$ cat src/rtl/spi_slave_if.sv
// spi_slave_if: SPI pins plus local register-file access port of spi_slave.
interface spi_slave_if;
   logic       sclk;
   logic       cs;
   logic       mosi;
   logic       miso;
   logic       enable;
   logic       read_write_;
   logic [2:0] madd;
   logic [7:0] data;
   logic [7:0] out;
   logic       rx_valid;
   logic       busy;
   modport slave (input sclk, cs, mosi, enable, read_write_, madd, data,
                  output miso, out, rx_valid, busy);
   modport master (output sclk, cs, mosi, enable, read_write_, madd, data,
                   input miso, out, rx_valid, busy);
endinterface

$ cat src/rtl/spi_slave.sv
// spi_slave: mode-0 SPI slave over an 8x8 register file with a local read/write port.
module spi_slave (
   input logic        clk,
   input logic        rst,
   spi_slave_if.slave bus
);
   typedef enum logic {IDLE, SHIFT} state_t;
   state_t     state_q, state_d;
   logic [2:0] sclk_q, cs_q;
   logic [1:0] mosi_q;
   logic [2:0] ptr_q, ptr_d, cnt_q, cnt_d;
   logic [7:0] rx_q, rx_d, tx_q, tx_d, out_q, out_d;
   logic       miso_q, miso_d, rxv_q, rxv_d;
   logic [7:0] mem_q [8];
   logic [7:0] mem_d [8];
   logic       sclk_rise, sclk_fall, cs_fall, cs_rise;
   logic [7:0] rx_byte;
   logic [2:0] ptr_nx;
   assign sclk_rise = sclk_q[1] & ~sclk_q[2];
   assign sclk_fall = ~sclk_q[1] & sclk_q[2];
   assign cs_rise   = cs_q[1] & ~cs_q[2];
   assign cs_fall   = ~cs_q[1] & cs_q[2];
   assign rx_byte   = {rx_q[6:0], mosi_q[1]};
   assign ptr_nx    = ptr_q + 3'd1;
   assign bus.miso     = miso_q;
   assign bus.out      = out_q;
   assign bus.rx_valid = rxv_q;
   assign bus.busy     = state_q == SHIFT;
   always_comb begin
      state_d = state_q;
      ptr_d   = ptr_q;
      cnt_d   = cnt_q;
      rx_d    = rx_q;
      tx_d    = tx_q;
      miso_d  = miso_q;
      rxv_d   = 1'b0;
      out_d   = out_q;
      mem_d   = mem_q;
      if (bus.enable && !bus.read_write_) mem_d[bus.madd] = bus.data;
      if (bus.enable && bus.read_write_) out_d = mem_q[bus.madd];
      // SPI byte write comes after the local write so it wins on an address clash
      if (state_q == IDLE) begin
         if (cs_fall) begin
            state_d = SHIFT;
            ptr_d   = 3'd0;
            cnt_d   = 3'd0;
            tx_d    = mem_q[0];
            miso_d  = mem_q[0][7];
         end
      end else if (cs_rise) begin
         state_d = IDLE;
         cnt_d   = 3'd0;
         miso_d  = 1'b0;
      end else if (sclk_rise) begin
         rx_d  = rx_byte;
         cnt_d = cnt_q + 3'd1;
         if (cnt_q == 3'd7) begin
            mem_d[ptr_q] = rx_byte;
            rxv_d        = 1'b1;
            ptr_d        = ptr_nx;
            tx_d         = mem_q[ptr_nx];
            miso_d       = mem_q[ptr_nx][7];
         end
      end else if (sclk_fall && cnt_q != 3'd0) begin
         tx_d   = {tx_q[6:0], 1'b0};
         miso_d = tx_q[6];
      end
   end
   always_ff @(posedge clk or negedge rst) begin
      if (!rst) begin
         state_q <= IDLE;
         sclk_q  <= 3'b000;
         cs_q    <= 3'b111;
         mosi_q  <= 2'b00;
         ptr_q   <= 3'd0;
         cnt_q   <= 3'd0;
         rx_q    <= 8'h00;
         tx_q    <= 8'h00;
         out_q   <= 8'h00;
         miso_q  <= 1'b0;
         rxv_q   <= 1'b0;
         for (int i = 0; i < 8; i++) mem_q[i] <= 8'h00;
      end else begin
         state_q <= state_d;
         sclk_q  <= {sclk_q[1:0], bus.sclk};
         cs_q    <= {cs_q[1:0], bus.cs};
         mosi_q  <= {mosi_q[0], bus.mosi};
         ptr_q   <= ptr_d;
         cnt_q   <= cnt_d;
         rx_q    <= rx_d;
         tx_q    <= tx_d;
         out_q   <= out_d;
         miso_q  <= miso_d;
         rxv_q   <= rxv_d;
         mem_q   <= mem_d;
      end
   end
endmodule

$ cat src/flat_wrapper.sv
// flat-port wrapper written by rule: the top's interface ports become plain ports
module spi_slave_flat 
  (clk, rst, bus_sclk, bus_cs, bus_mosi, bus_enable, bus_read_write_, bus_madd, bus_data, bus_miso, bus_out, bus_rx_valid, bus_busy);
  spi_slave_if bus_i ();
  input logic clk;
  input logic rst;
  input wire logic [$bits(bus_i.sclk)-1:0] bus_sclk;
  input wire logic [$bits(bus_i.cs)-1:0] bus_cs;
  input wire logic [$bits(bus_i.mosi)-1:0] bus_mosi;
  input wire logic [$bits(bus_i.enable)-1:0] bus_enable;
  input wire logic [$bits(bus_i.read_write_)-1:0] bus_read_write_;
  input wire logic [$bits(bus_i.madd)-1:0] bus_madd;
  input wire logic [$bits(bus_i.data)-1:0] bus_data;
  output wire logic [$bits(bus_i.miso)-1:0] bus_miso;
  output wire logic [$bits(bus_i.out)-1:0] bus_out;
  output wire logic [$bits(bus_i.rx_valid)-1:0] bus_rx_valid;
  output wire logic [$bits(bus_i.busy)-1:0] bus_busy;
  assign bus_i.sclk = bus_sclk;
  assign bus_i.cs = bus_cs;
  assign bus_i.mosi = bus_mosi;
  assign bus_i.enable = bus_enable;
  assign bus_i.read_write_ = bus_read_write_;
  assign bus_i.madd = bus_madd;
  assign bus_i.data = bus_data;
  assign bus_miso = bus_i.miso;
  assign bus_out = bus_i.out;
  assign bus_rx_valid = bus_i.rx_valid;
  assign bus_busy = bus_i.busy;
  spi_slave u_core (.clk(clk), .rst(rst), .bus(bus_i));
endmodule
$ cat config.mk
export PLATFORM = asap7
export DESIGN_NAME = spi_slave_flat
export DESIGN_NICKNAME = d
export VERILOG_FILES = /design/src/rtl/spi_slave_if.sv /design/src/rtl/spi_slave.sv /design/src/flat_wrapper.sv
export SDC_FILE = /design/constraint.sdc
export NUM_CORES = 1
export LEC_CHECK = 0
export ABC_AREA = 0
export BUFFER_PORTS_ARGS = -buffer_cell BUFx2_ASAP7_75t_R
export CORE_MARGIN = 1.5
export CORE_UTILIZATION = 63
export CORNER = BC
export CTS_BUF_LIST = BUFx8_ASAP7_75t_R BUFx16f_ASAP7_75t_R
export DETAILED_ROUTE_END_ITERATION = 16
export PLACE_DENSITY = 0.93
export SLEW_MARGIN = 0
export SYNTH_ARGS = -nofsm -noshare
export SYNTH_HDL_FRONTEND = slang
export SYNTH_SLANG_ARGS = --single-unit
$ cat constraint.sdc
# times in ps, capacitances in fF
create_clock -name clk -period 240 [get_ports clk]
set_clock_uncertainty 20 [all_clocks]
set_input_delay 12 -clock clk [delete_from_list [all_inputs] [get_ports clk]]
set_output_delay 12 -clock clk [all_outputs]
set_load 0.5 [all_outputs]
==> impl_results.md, run 1 <==
* Synth unique cells at 40
* Post-synthesis sequential area ratio at 39.06%
* Status: finished, violations left
* Routed WL at approximately 2600 um
* DR WL/cell at between 2 and 3 um
* CTS sink cnt at ~100
* Port Buffer Count at 28
* Global-route wire length before repair at around 4000 um
* RD Place Congestion at ~0.64
* Placement Rows at 46
* Share of cells above drive strength 1 at 36.91%
* CTS tree: done
* Unrepaired setup endpoints after global routing: no
* Reg clk slew, reported paths at roughly 17 ps
* Max Freq at between 4000 and 5000 MHz
* Pleak at around 57 nW
* Yosys top cell area share at 39.06%
* Vias in the first global route at 7339
* Slew at the pin closest to its max-slew limit at between 100 and 150 ps
* Area leader, netlist: DFFASRHQNx1
* Final Hold Fails at 6
* Final Total Pwr at ~2.1 mW
* Die H at about 16 um
* Kind of critical path: flop to flop
* CP Data Arrival Time at ~260 ps
* Pin count of the biggest net entering global routing at 77
* Initial DRC count at approximately 380
* Post-CTS Setup Bufs at 0
* Syn Area/Cell at about 0.14 sq um
* Synth area leaders: DFFASRHQNx1 (39%), OA211x2 (11%), NAND2x1 (9.3%), AOI21x1 (6.3%), BUFx2 (3.4%)
* Flops & latches, synth at approximately 100
* DIE WIDTH at about 16 um
* Initial Util at a little under two thirds
* Tmin final at 237.6 ps
* Crit end category: flop
* Synthesized instance count at ~730
* Worst Setup Start Kind: flop
* WHS at -0.8076 ps
* Max VDD drop at between 5000 and 6000 uV
* Area added between synthesis and finish at 14.59%
* Post-detail-place hpwl at between 1500 and 2000 um
* 1st-pass router iterations at 4
* Die ar. at about 240 sq um
* Core footprint at about 160 sq um
* Crit-path max FO at 24
* Power per Cell Area at between 15000 and 20000 mW/mm^2
* Post_cts resized at 0
* Antenna diode count at 0
* Remaining global-route overflow at 0
* Hold-fix buffers, CTS at 35
* Failing checks: negative hold slack
* Worst endpoint required time at around 260 ps
* HP Class: input pin to async pin
* Mapped Area at roughly 100 sq um
* Filler instances at a little under 700
* Finish-stage setup viols at 0
* GRT Total Usage at 12.99%
* Final Cycle Share at a little under 100%
* Total number of yosys warnings at 1
* Max clock buf depth at 2
* Final nets at ~900
* Via Count at slightly above 8000
* Max-Cap Viols at 0
* Setup TNS at 0 ps
* Vias per inst at around 8.3
* Root Driver: BUFx8
* Clock Latency Late Sink at around 45 ps
* Max_slew headroom at 67.53%
* Final Max Tran Viols at 0
* Total CTS buffers at 9
* # DRC at 0
* IO Count at 29
* H-tree levels at 3
* Final ANT Viol Nets at 0
[metrics by stage]
step	hold WS, ps	setup slack, ps	instances	util (%)	area (sq um)
2_1_floorplan	-33.79	13.29	831	-	104.4
4_1_cts	0.5657	7.032	986	73.30	114.5
5_1_grt	0.5447	1.071	986	73.30	114.5
3_5_place_dp	-6.836	10.90	935	69.59	108.8
6_report	-0.8076	2.403	986	73.30	114.5
3_3_place_gp	-6.864	16.19	935	69.59	108.8
[critical path, cell delays in order (launching register included)]
cell and delay (ps):
DFFASRHQNx1 48, BUFx6f 24, INVx3 12, AND3x1 25, AND2x2 26, AND4x1 55
AOI21x1 14
[cell type report]
cell class / count / area (sq um) / area share (%)
Multi-Input combinational cell: 496 / 52.71 / 46.02
Sequential cell: 103 / 39.05 / 34.09
Timing Repair Buffer: 113 / 9.433 / 8.236
Tie cell: 103 / 4.505 / 3.933
Inverter: 63 / 2.931 / 2.559
Tap cell: 92 / 2.683 / 2.342
Clock inverter: 7 / 1.662 / 1.451
Clock buffer: 9 / 1.575 / 1.375
[state kept, by name (all words and copies together) (netlist names)]
register / cells
u_core.bus.busy: 1
u_core.bus.miso: 1
u_core.bus.out: 8
u_core.bus.rx_valid: 1
u_core.cnt_q: 3
u_core.cs_q: 3
u_core.mem_q: 64
u_core.mosi_q: 2
u_core.ptr_q: 3
u_core.rx_q: 7
u_core.sclk_q: 3
u_core.tx_q: 7
[cell usage after synthesis (all sizes together)]
cell,count
AO21,37
AND4,10
AOI211,2
AOI21,54
OA31,2
OR5,3
OA222,4
AND2,26
AND5,7
NOR3,1
AOI22,2
XNOR2,2
OR4,10
OAI22,2
AO222,1
AO221,9
AO22,4
BUF,66
OA21,31
AND3,5
AOI221,3
OR3,38
OR2,17
NAND2,106
OAI21,10
INV,63
TIEHI,1
DFFASRHQN,103
OA211,92
AO32,5
OA22,4
NOR2,9
[cells in the final DEF, fill, tap and decap left out, types with 4 or more instances in the layout]
| cell | count |
|---|---|
| INVx1 | 53 |
| OAI21x1 | 10 |
| OA21x2 | 31 |
| NOR2x1 | 9 |
| AO22x1 | 4 |
| DFFASRHQNx1 | 103 |
| OR3x1 | 35 |
| OR2x2 | 17 |
| AO32x1 | 5 |
| AO221x1 | 9 |
| TIEHIx1 | 103 |
| BUFx3 | 47 |
| AND2x2 | 26 |
| OA222x2 | 4 |
| AND4x1 | 10 |
| AND3x1 | 5 |
| OA211x2 | 92 |
| INVx2 | 8 |
| OR4x1 | 6 |
| BUFx8 | 9 |
| AND5x2 | 5 |
| AO21x1 | 37 |
| OR4x2 | 4 |
| BUFx2 | 63 |
| OA22x2 | 4 |
| NAND2x1 | 106 |
| AOI21x1 | 54 |
[layer usage]
layer	up-vias	track usage, %	wire [um]
M7	-	0	0
M3	956	27.59	1340
M6	0	0	4
M1	2810	-	-
M5	2	3.935	100
M4	103	4.922	481
M2	4348	26.89	695
[path summary, 6_finish.rpt]
| kind | depth (start not counted) | slack [ps] | start | to |
|---|---|---|---|---|
| hold reg to reg | 1 | 12 | u_core.cs_q[0] | u_core.cs_q[1] |
| setup reg to reg | 6 | 2 | u_core.bus.busy | u_core.mem_q[32] |
| hold / removal | 5 | -0.8 | rst | u_core.mem_q[27] |
| min in group clk | 4 | 1 | bus_data[6] | u_core.mem_q[14] |
| max in group asynchronous | 5 | 151 | rst | u_core.cs_q[1] |
| setup / recovery | 6 | 2 | u_core.bus.busy | u_core.mem_q[32] |
[cell families (layout without fill, tap and decap cells)]
logic type,Yosys count,count (layout),share of synthesized area [%]
AOI/OAI and AO/OA,262,262,30.47
and+or+nand+nor,232,232,21.94
buffers and inverters,129,192,8.168
DFF,103,103,39.06
xor gates and xnor gates,2,2,0.3209
other,1,103,0.04376
[power breakdown]
| part | total [mW] | internal, mW | switching [mW] |
|---|---|---|---|
| Clock | 0.475 | 0.200 | 0.275 |
| Sequential | 0.905 | 0.760 | 0.145 |
| Combinational | 0.751 | 0.387 | 0.365 |
| Total | 2.13 | 1.35 | 0.785 |
Power figures use the tool's default switching activity.
==> inputs of run 2 (changes only) <==
==> constraint.sdc (replaced) <==
# times in ps, capacitances in fF
create_clock -name clk -period 240 [get_ports clk]
set_clock_uncertainty 20 [all_clocks]
set_input_delay 24 -clock clk [delete_from_list [all_inputs] [get_ports clk]]
set_output_delay 24 -clock clk [all_outputs]
set_load 0.5 [all_outputs]
==> impl_results.md, run 2 (synthesis gave the netlist of run 1 again) <==
* CP bufs+invs at 0 (was 2)
* Placement Rows at 46 (unchanged)
* Final Cycle Share at 98.75% (was 99.00%)
* Tmin final at 237.0 ps (was 237.6 ps)
* Post-CTS Setup Bufs at 0 (unchanged)
* Max_slew headroom at 76.58% (was 67.53%)
* Crit path max-delay cell type: DFFASRHQNx1 (was AND4x1)
* Crit-path max FO at 12 (was 24)
* Reg2Reg Setup Slack at 3 ps (was 2 ps)
* Leading cell type in the layout, fill and taps excluded: NAND2x1 (unchanged)
* Max FFs per register at 64 (unchanged)
* WHS at 1.127 ps (was -0.8076 ps)
* Finish-stage setup viols at 0 (unchanged)
* Unrepaired setup endpoints after global routing: no (unchanged)
* Area added between synthesis and finish at 12.65% (was 14.59%)
* Vias in the first global route at 7268 (was 7339)
* Final Max Tran Viols at 0 (unchanged)
* CP peak stage delay at 55 ps (about the same)
* GRT Total Usage at 12.82% (was 12.99%)
* Pleak at 55.71 nW (was 56.96 nW)
* # DRC at 0 (unchanged)
* Share of cells above drive strength 1 at 35.88% (was 36.91%)
* Via Count at 8178 (was 8219)
* CTS tree: done (unchanged)
* Setup TNS at 0 ps (unchanged)
* Die ar. at 243.2 sq um (unchanged)
* Antenna diode count at 0 (unchanged)
* Crit end category: flop (unchanged)
* Clock Latency Late Sink at 46 ps (was 45 ps)
* Initial DRC count at 293 (was 382)
* CTS sink cnt at 103 (unchanged)
* Remaining global-route overflow at 0 (unchanged)
* RD Place Congestion at 0.6385 (was 0.6369)
* Port Buffer Count at 28 (unchanged)
* Core footprint at 156.3 sq um (unchanged)
* DIE WIDTH at 15.60 um (unchanged)
* Worst endpoint required time at 250 ps (was 258 ps)
* Root Driver: BUFx8 (unchanged)
* DR WL/cell at 2.684 um (was 2.659 um)
* Reg2reg path depth at 4 (was 6)
* Initial Util at 63.97% (unchanged)
* Register area at 39.05 sq um (unchanged)
* H-tree levels at 3 (unchanged)
* Multi-input logic area at 52.72 sq um (was 52.71 sq um)
* Reg clk slew, reported paths at 17 ps (about the same)
* Status: finished clean (was finished, violations left)
* Final nets at 891 (was 907)
* Vias per inst at 8.431 (was 8.336)
* Max-Cap Viols at 0 (unchanged)
* Cell family with most CP delay: simple AND/OR/NAND/NOR gates (unchanged)
* Pin count of the biggest net entering global routing at 38 (was 77)
* Final ANT Viol Nets at 0 (unchanged)
* Max VDD drop at 5698 uV (was 5447 uV)
* Worst R2R End: u_core.mem_q[10] (was u_core.mem_q[32])
* Largest reg by FF count: u_core.mem_q (unchanged)
* IO Count at 29 (unchanged)
* Worst Setup Start Kind: flop (unchanged)
* CP Data Arrival Time at 247 ps (was 256 ps)
* Max clock buf depth at 2 (unchanged)
* Power per Cell Area at 18590 mW/mm^2 (was 18610 mW/mm^2)
* Hold Path Cell Cnt at 3
* Worst r2r src: u_core.sclk_q[1] (was u_core.bus.busy)
* 1st-pass router iterations at 4 (unchanged)
* Total CTS buffers at 9 (unchanged)
* Filler instances at 697 (was 690)
* Die H at 15.60 um (unchanged)
* Crit path cell chain: OR3x2, OR4x1, NOR2x1, OA21x2 (was BUFx6f, INVx3, AND3x1, AND2x2, AND4x1, AOI21x1)
* Global-route wire length before repair at 3940 um (was 4012 um)
* HP Class: input pin to flop (was input pin to async pin)
* Most frequent cells in the layout: NAND2x1 (106), DFFASRHQNx1 (103), TIEHIx1 (103), OA211x2 (92), AOI21x1 (54) (was NAND2x1 (106), DFFASRHQNx1 (103), TIEHIx1 (103), OA211x2 (92), BUFx2 (63))
* Post-detail-place hpwl at 1888 um (was 1874 um)
* Final Hold Fails at 0 (was 6)
* Kind of critical path: flop to flop (unchanged)
* Hold Path Origin: bus_data[6]
* Max Freq at 4219 MHz (was 4209 MHz)
* WHS Endpoint: u_core.mem_q[14]
* Slew at the pin closest to its max-slew limit at 74.95 ps (was 103.9 ps)
* Routed WL at 2603 um (was 2622 um)
-- run 2: changes by cell type in the layout (fill, tap and decap cells not counted), sizes merged --
cell and delta:
CKINVDC -2, INV +2, BUF -16
-- run 2: worst max-delay path by stage --
stage                          start                to  slack (ps)  depth (start not counted)
finish              u_core.sclk_q[1]  u_core.mem_q[10]           3                          4
global route        u_core.sclk_q[1]  u_core.mem_q[10]         0.7                          4
CTS                  u_core.bus.busy  u_core.mem_q[36]           6                          6
detailed placement   u_core.bus.busy  u_core.mem_q[36]           9                          6
global placement     u_core.bus.busy  u_core.mem_q[39]          14                          6
floorplan           u_core.sclk_q[2]  u_core.mem_q[62]          13                          6
-- run 2: worst register-to-register path, stage delays in order, from the launching register on --
cell,delay (ps)
DFFASRHQNx1,55
OR3x2,41
OR4x1,52
NOR2x1,32
OA21x2,24
-- run 2: repair_timing --
item	CTS	global route
hold buffers	20	0
endpoints found under the hold margin	31	0
endpoints found under the setup margin	0	2
resized for setup	0	1
-- run 2: area by class of cell --
| type | count | share of cell area (%) |
|---|---|---|
| multi-input combinational | 496 | 46.82 |
| sequential | 103 | 34.68 |
| timing repair buffer | 97 | 7.173 |
| tie | 103 | 4.001 |
| inverter | 63 | 2.603 |
| tap | 92 | 2.383 |
| clock buffer | 9 | 1.398 |
| clock inverter | 7 | 0.9452 |
-- run 2: routing by layer --
metal	track usage [%]	vias to the layer above	wire (um)	part of all wire, %
M7	0	-	0	0
M6	0	0	1	0.038
M5	3.752	5	100	3.8
M4	4.425	102	451	17
M3	26.81	957	1317	51
M2	27.58	4336	731	28
M1	-	2778	-	-
-- run 2: metrics by stage --
step / setup slack (ps) / cell area (sq um) / total power [mW] / instances / util [%]
2_1_floorplan: 13.29 / 104.4 / 1.496 / 831 / -
3_3_place_gp: 13.78 / 108.5 / 1.620 / 934 / 69.43
3_5_place_dp: 8.674 / 108.5 / 1.636 / 934 / 69.43
4_1_cts: 6.490 / 112.6 / 2.072 / 970 / 72.05
5_1_grt: 0.6504 / 112.6 / 2.135 / 970 / 72.06
6_report: 2.996 / 112.6 / 2.093 / 970 / 72.06
-- run 2: power by group --
part	total (mW)	internal, mW	switching [mW]
logic	0.737	0.379	0.358
registers	0.915	0.760	0.155
clock network	0.441	0.191	0.250
==> inputs of run 3 (changes only) <==
Settings changed: CORE_ASPECT_RATIO set to 0.75.
==> impl_results.md, run 3 (synthesis gave the netlist of run 1 again) <==
* Status: finished clean (unchanged)
* Share of cells above drive strength 1 at 35.47% (was 35.88%)
* Clock group share of total power at 20.9% (was 21.1%)
* Hold Path Origin: bus_data[7] (was bus_data[6])
* Power per Cell Area at 18630 mW/mm^2 (was 18590 mW/mm^2)
* Worst endpoint required time at 248 ps (was 250 ps)
* GRT M3 Usage at 24.28% (was 26.81%)
* RD Place Congestion at 0.6579 (was 0.6385)
* DIE WIDTH at 17.54 um (was 15.60 um)
* Die H at 13.91 um (was 15.60 um)
* # DRC at 0 (unchanged)
* Root Driver: BUFx8 (unchanged)
* Max-Cap Viols at 0 (unchanged)
* Psw at 0.7213 mW (was 0.7627 mW)
* Post-CTS Setup Bufs at 0 (unchanged)
* Reg2Reg Setup Slack at 6 ps (was 3 ps)
* Final ANT Viol Nets at 0 (unchanged)
* Via Count at 8195 (was 8178)
* Reg2reg path depth at 4 (unchanged)
* Max_slew headroom at 63.49% (was 76.58%)
* Die ar. at 244.0 sq um (was 243.2 sq um)
* Core footprint at 153.0 sq um (was 156.3 sq um)
* Final nets at 889 (was 891)
* Max clock buf depth at 2 (unchanged)
* GR peak layer: M2 (unchanged)
* IO Count at 29 (unchanged)
* Final Max Tran Viols at 0 (unchanged)
* WHS Endpoint: u_core.mem_q[15] (was u_core.mem_q[14])
* M2 usage at 27.83% (was 27.58%)
* Sequential power share at 43.4% (was 43.7%)
* Max Freq at 4267 MHz (was 4219 MHz)
* Antenna diode count at 0 (unchanged)
* Final Total Pwr at 2.076 mW (was 2.093 mW)
* Hold Path Cell Cnt at 3 (unchanged)
* Max FFs per register at 64 (unchanged)
* CTS sink cnt at 103 (unchanged)
* Final Cycle Share at 97.65% (was 98.75%)
* CTS tree: done (unchanged)
* Unrepaired setup endpoints after global routing: no (unchanged)
* Clock Latency Late Sink at 43 ps (was 46 ps)
* GRT Total Usage at 12.40% (was 12.82%)
* Crit path cell chain: OR3x2, OR5x1, OA211x2, AOI21x1 (was OR3x2, OR4x1, NOR2x1, OA21x2)
* Area added between synthesis and finish at 11.48% (was 12.65%)
* Max VDD drop at 7418 uV (was 5698 uV)
* Largest reg by FF count: u_core.mem_q (unchanged)
* CP Data Arrival Time at 243 ps (was 247 ps)
* Crit-path max FO at 12 (unchanged)
* Placement Rows at 39 (was 46)
* Port Buffer Count at 28 (unchanged)
* Pin count of the biggest net entering global routing at 54 (was 38)
* 1st-pass router iterations at 4 (unchanged)
* Crit end category: flop (unchanged)
* Slew at the pin closest to its max-slew limit at 116.8 ps (was 74.95 ps)
* Kind of critical path: flop to flop (unchanged)
* Worst r2r src: u_core.sclk_q[1] (unchanged)
* HP Class: input pin to flop (unchanged)
* M4 Use GR at 6.008% (was 4.425%)
* Reg clk slew, reported paths at 15 ps (was 17 ps)
* Internal Power at 1.355 mW (was 1.330 mW)
* Tmin final at 234.4 ps (was 237.0 ps)
* Leading cell type in the layout, fill and taps excluded: NAND2x1 (unchanged)
* Vias per inst at 8.608 (was 8.431)
* Most frequent cells in the layout: NAND2x1 (106), DFFASRHQNx1 (103), TIEHIx1 (103), OA211x2 (92), AOI21x1 (54) (unchanged)
* Vias in the first global route at 7191 (was 7268)
* Worst R2R End: u_core.mem_q[38] (was u_core.mem_q[10])
* Pleak at 55.38 nW (was 55.71 nW)
* Final Hold Fails at 0 (unchanged)
* Global-route wire length before repair at 3829 um (was 3940 um)
* Post_cts resized at 0 (unchanged)
* Post-detail-place hpwl at 1849 um (was 1888 um)
* Crit path max-delay cell type: DFFASRHQNx1 (unchanged)
* Worst Setup Start Kind: flop (unchanged)
* Finish-stage setup viols at 0 (unchanged)
* Initial Util at 65.35% (was 63.97%)
* Setup TNS at 0 ps (unchanged)
* Routed WL at 2505 um (was 2603 um)
* Initial DRC count at 408 (was 293)
* Total CTS buffers at 9 (unchanged)
* Remaining global-route overflow at 0 (unchanged)
* Hold-fix buffers, CTS at 17 (was 20)
* Combinational Power Share at 35.7% (was 35.2%)
* CP peak stage delay at 55 ps (about the same)
* DR WL/cell at 2.631 um (was 2.684 um)
* H-tree levels at 3 (unchanged)
* Switching Share at 34.74% (was 36.44%)
-- run 3: changes by cell type in the layout (fill, tap and decap cells not counted), sizes merged --
cell / delta
CKINVDC: -2
INV: -2
-- run 3: layer usage --
layer,vias to the layer above,routed length (um)
M1,2772,-
M2,4293,706
M3,1001,1188
M4,125,524
M5,4,85
M6,0,0
M7,-,0
-- run 3: critical path, delay by kind of cell, from the launching register on --
family / cells / cell delay, ps
flip-flops: 1 / 55
AND/OR/NAND/NOR: 2 / 91
AO/OA/AOI/OAI: 2 / 49
-- run 3: power groups by stage --
stage / combinational (mW) / sequential [mW] / clock (mW)
after global routing: 0.768 / 0.906 / 0.447
after global placement: 0.709 / 0.905 / 0
after CTS: 0.731 / 0.896 / 0.431
final: 0.741 / 0.902 / 0.433
after detailed placement: 0.723 / 0.907 / 0
after floorplan: 0.618 / 0.878 / 0
-- run 3: worst max-delay path by stage --
| stage | depth (start not counted) | endpoint | slack (ps) | start |
|---|---|---|---|---|
| after floorplan | 6 | u_core.mem_q[62] | 13 | u_core.sclk_q[2] |
| after global placement | 4 | u_core.mem_q[38] | 19 | u_core.bus.busy |
| after detailed placement | 4 | u_core.mem_q[38] | 15 | u_core.sclk_q[1] |
| after CTS | 4 | u_core.mem_q[38] | 12 | u_core.sclk_q[1] |
| after global routing | 4 | u_core.mem_q[38] | 4 | u_core.sclk_q[1] |
| final | 4 | u_core.mem_q[38] | 6 | u_core.sclk_q[1] |
-- run 3: stage by stage --
| step | std cells | hold WS (ps) | worst slack, ps | cell area, sq um | util [%] |
|---|---|---|---|---|---|
| 6_report | 952 | 2.929 | 5.640 | 111.4 | 72.85 |
| 5_1_grt | 952 | 1.644 | 4.027 | 111.4 | 72.85 |
| 4_1_cts | 951 | 0.6372 | 12.04 | 111.4 | 72.81 |
| 3_5_place_dp | 920 | 5.128 | 15.29 | 108.0 | 70.58 |
| 3_3_place_gp | 920 | 5.124 | 18.78 | 108.0 | 70.58 |
| 2_1_floorplan | 831 | -21.79 | 13.29 | 104.4 | - |
-- run 3: final cells by class --
class | count | area [sq um]
Clock buffer | 11 | 1.925
Clock inverter | 3 | 0.2333
Fill cell | 721 | 41.52
Inverter | 63 | 2.931
Multi-Input combinational cell | 496 | 52.71
Sequential cell | 103 | 39.05
Tap cell | 78 | 2.274
Tie cell | 103 | 4.505
Timing Repair Buffer | 95 | 7.815
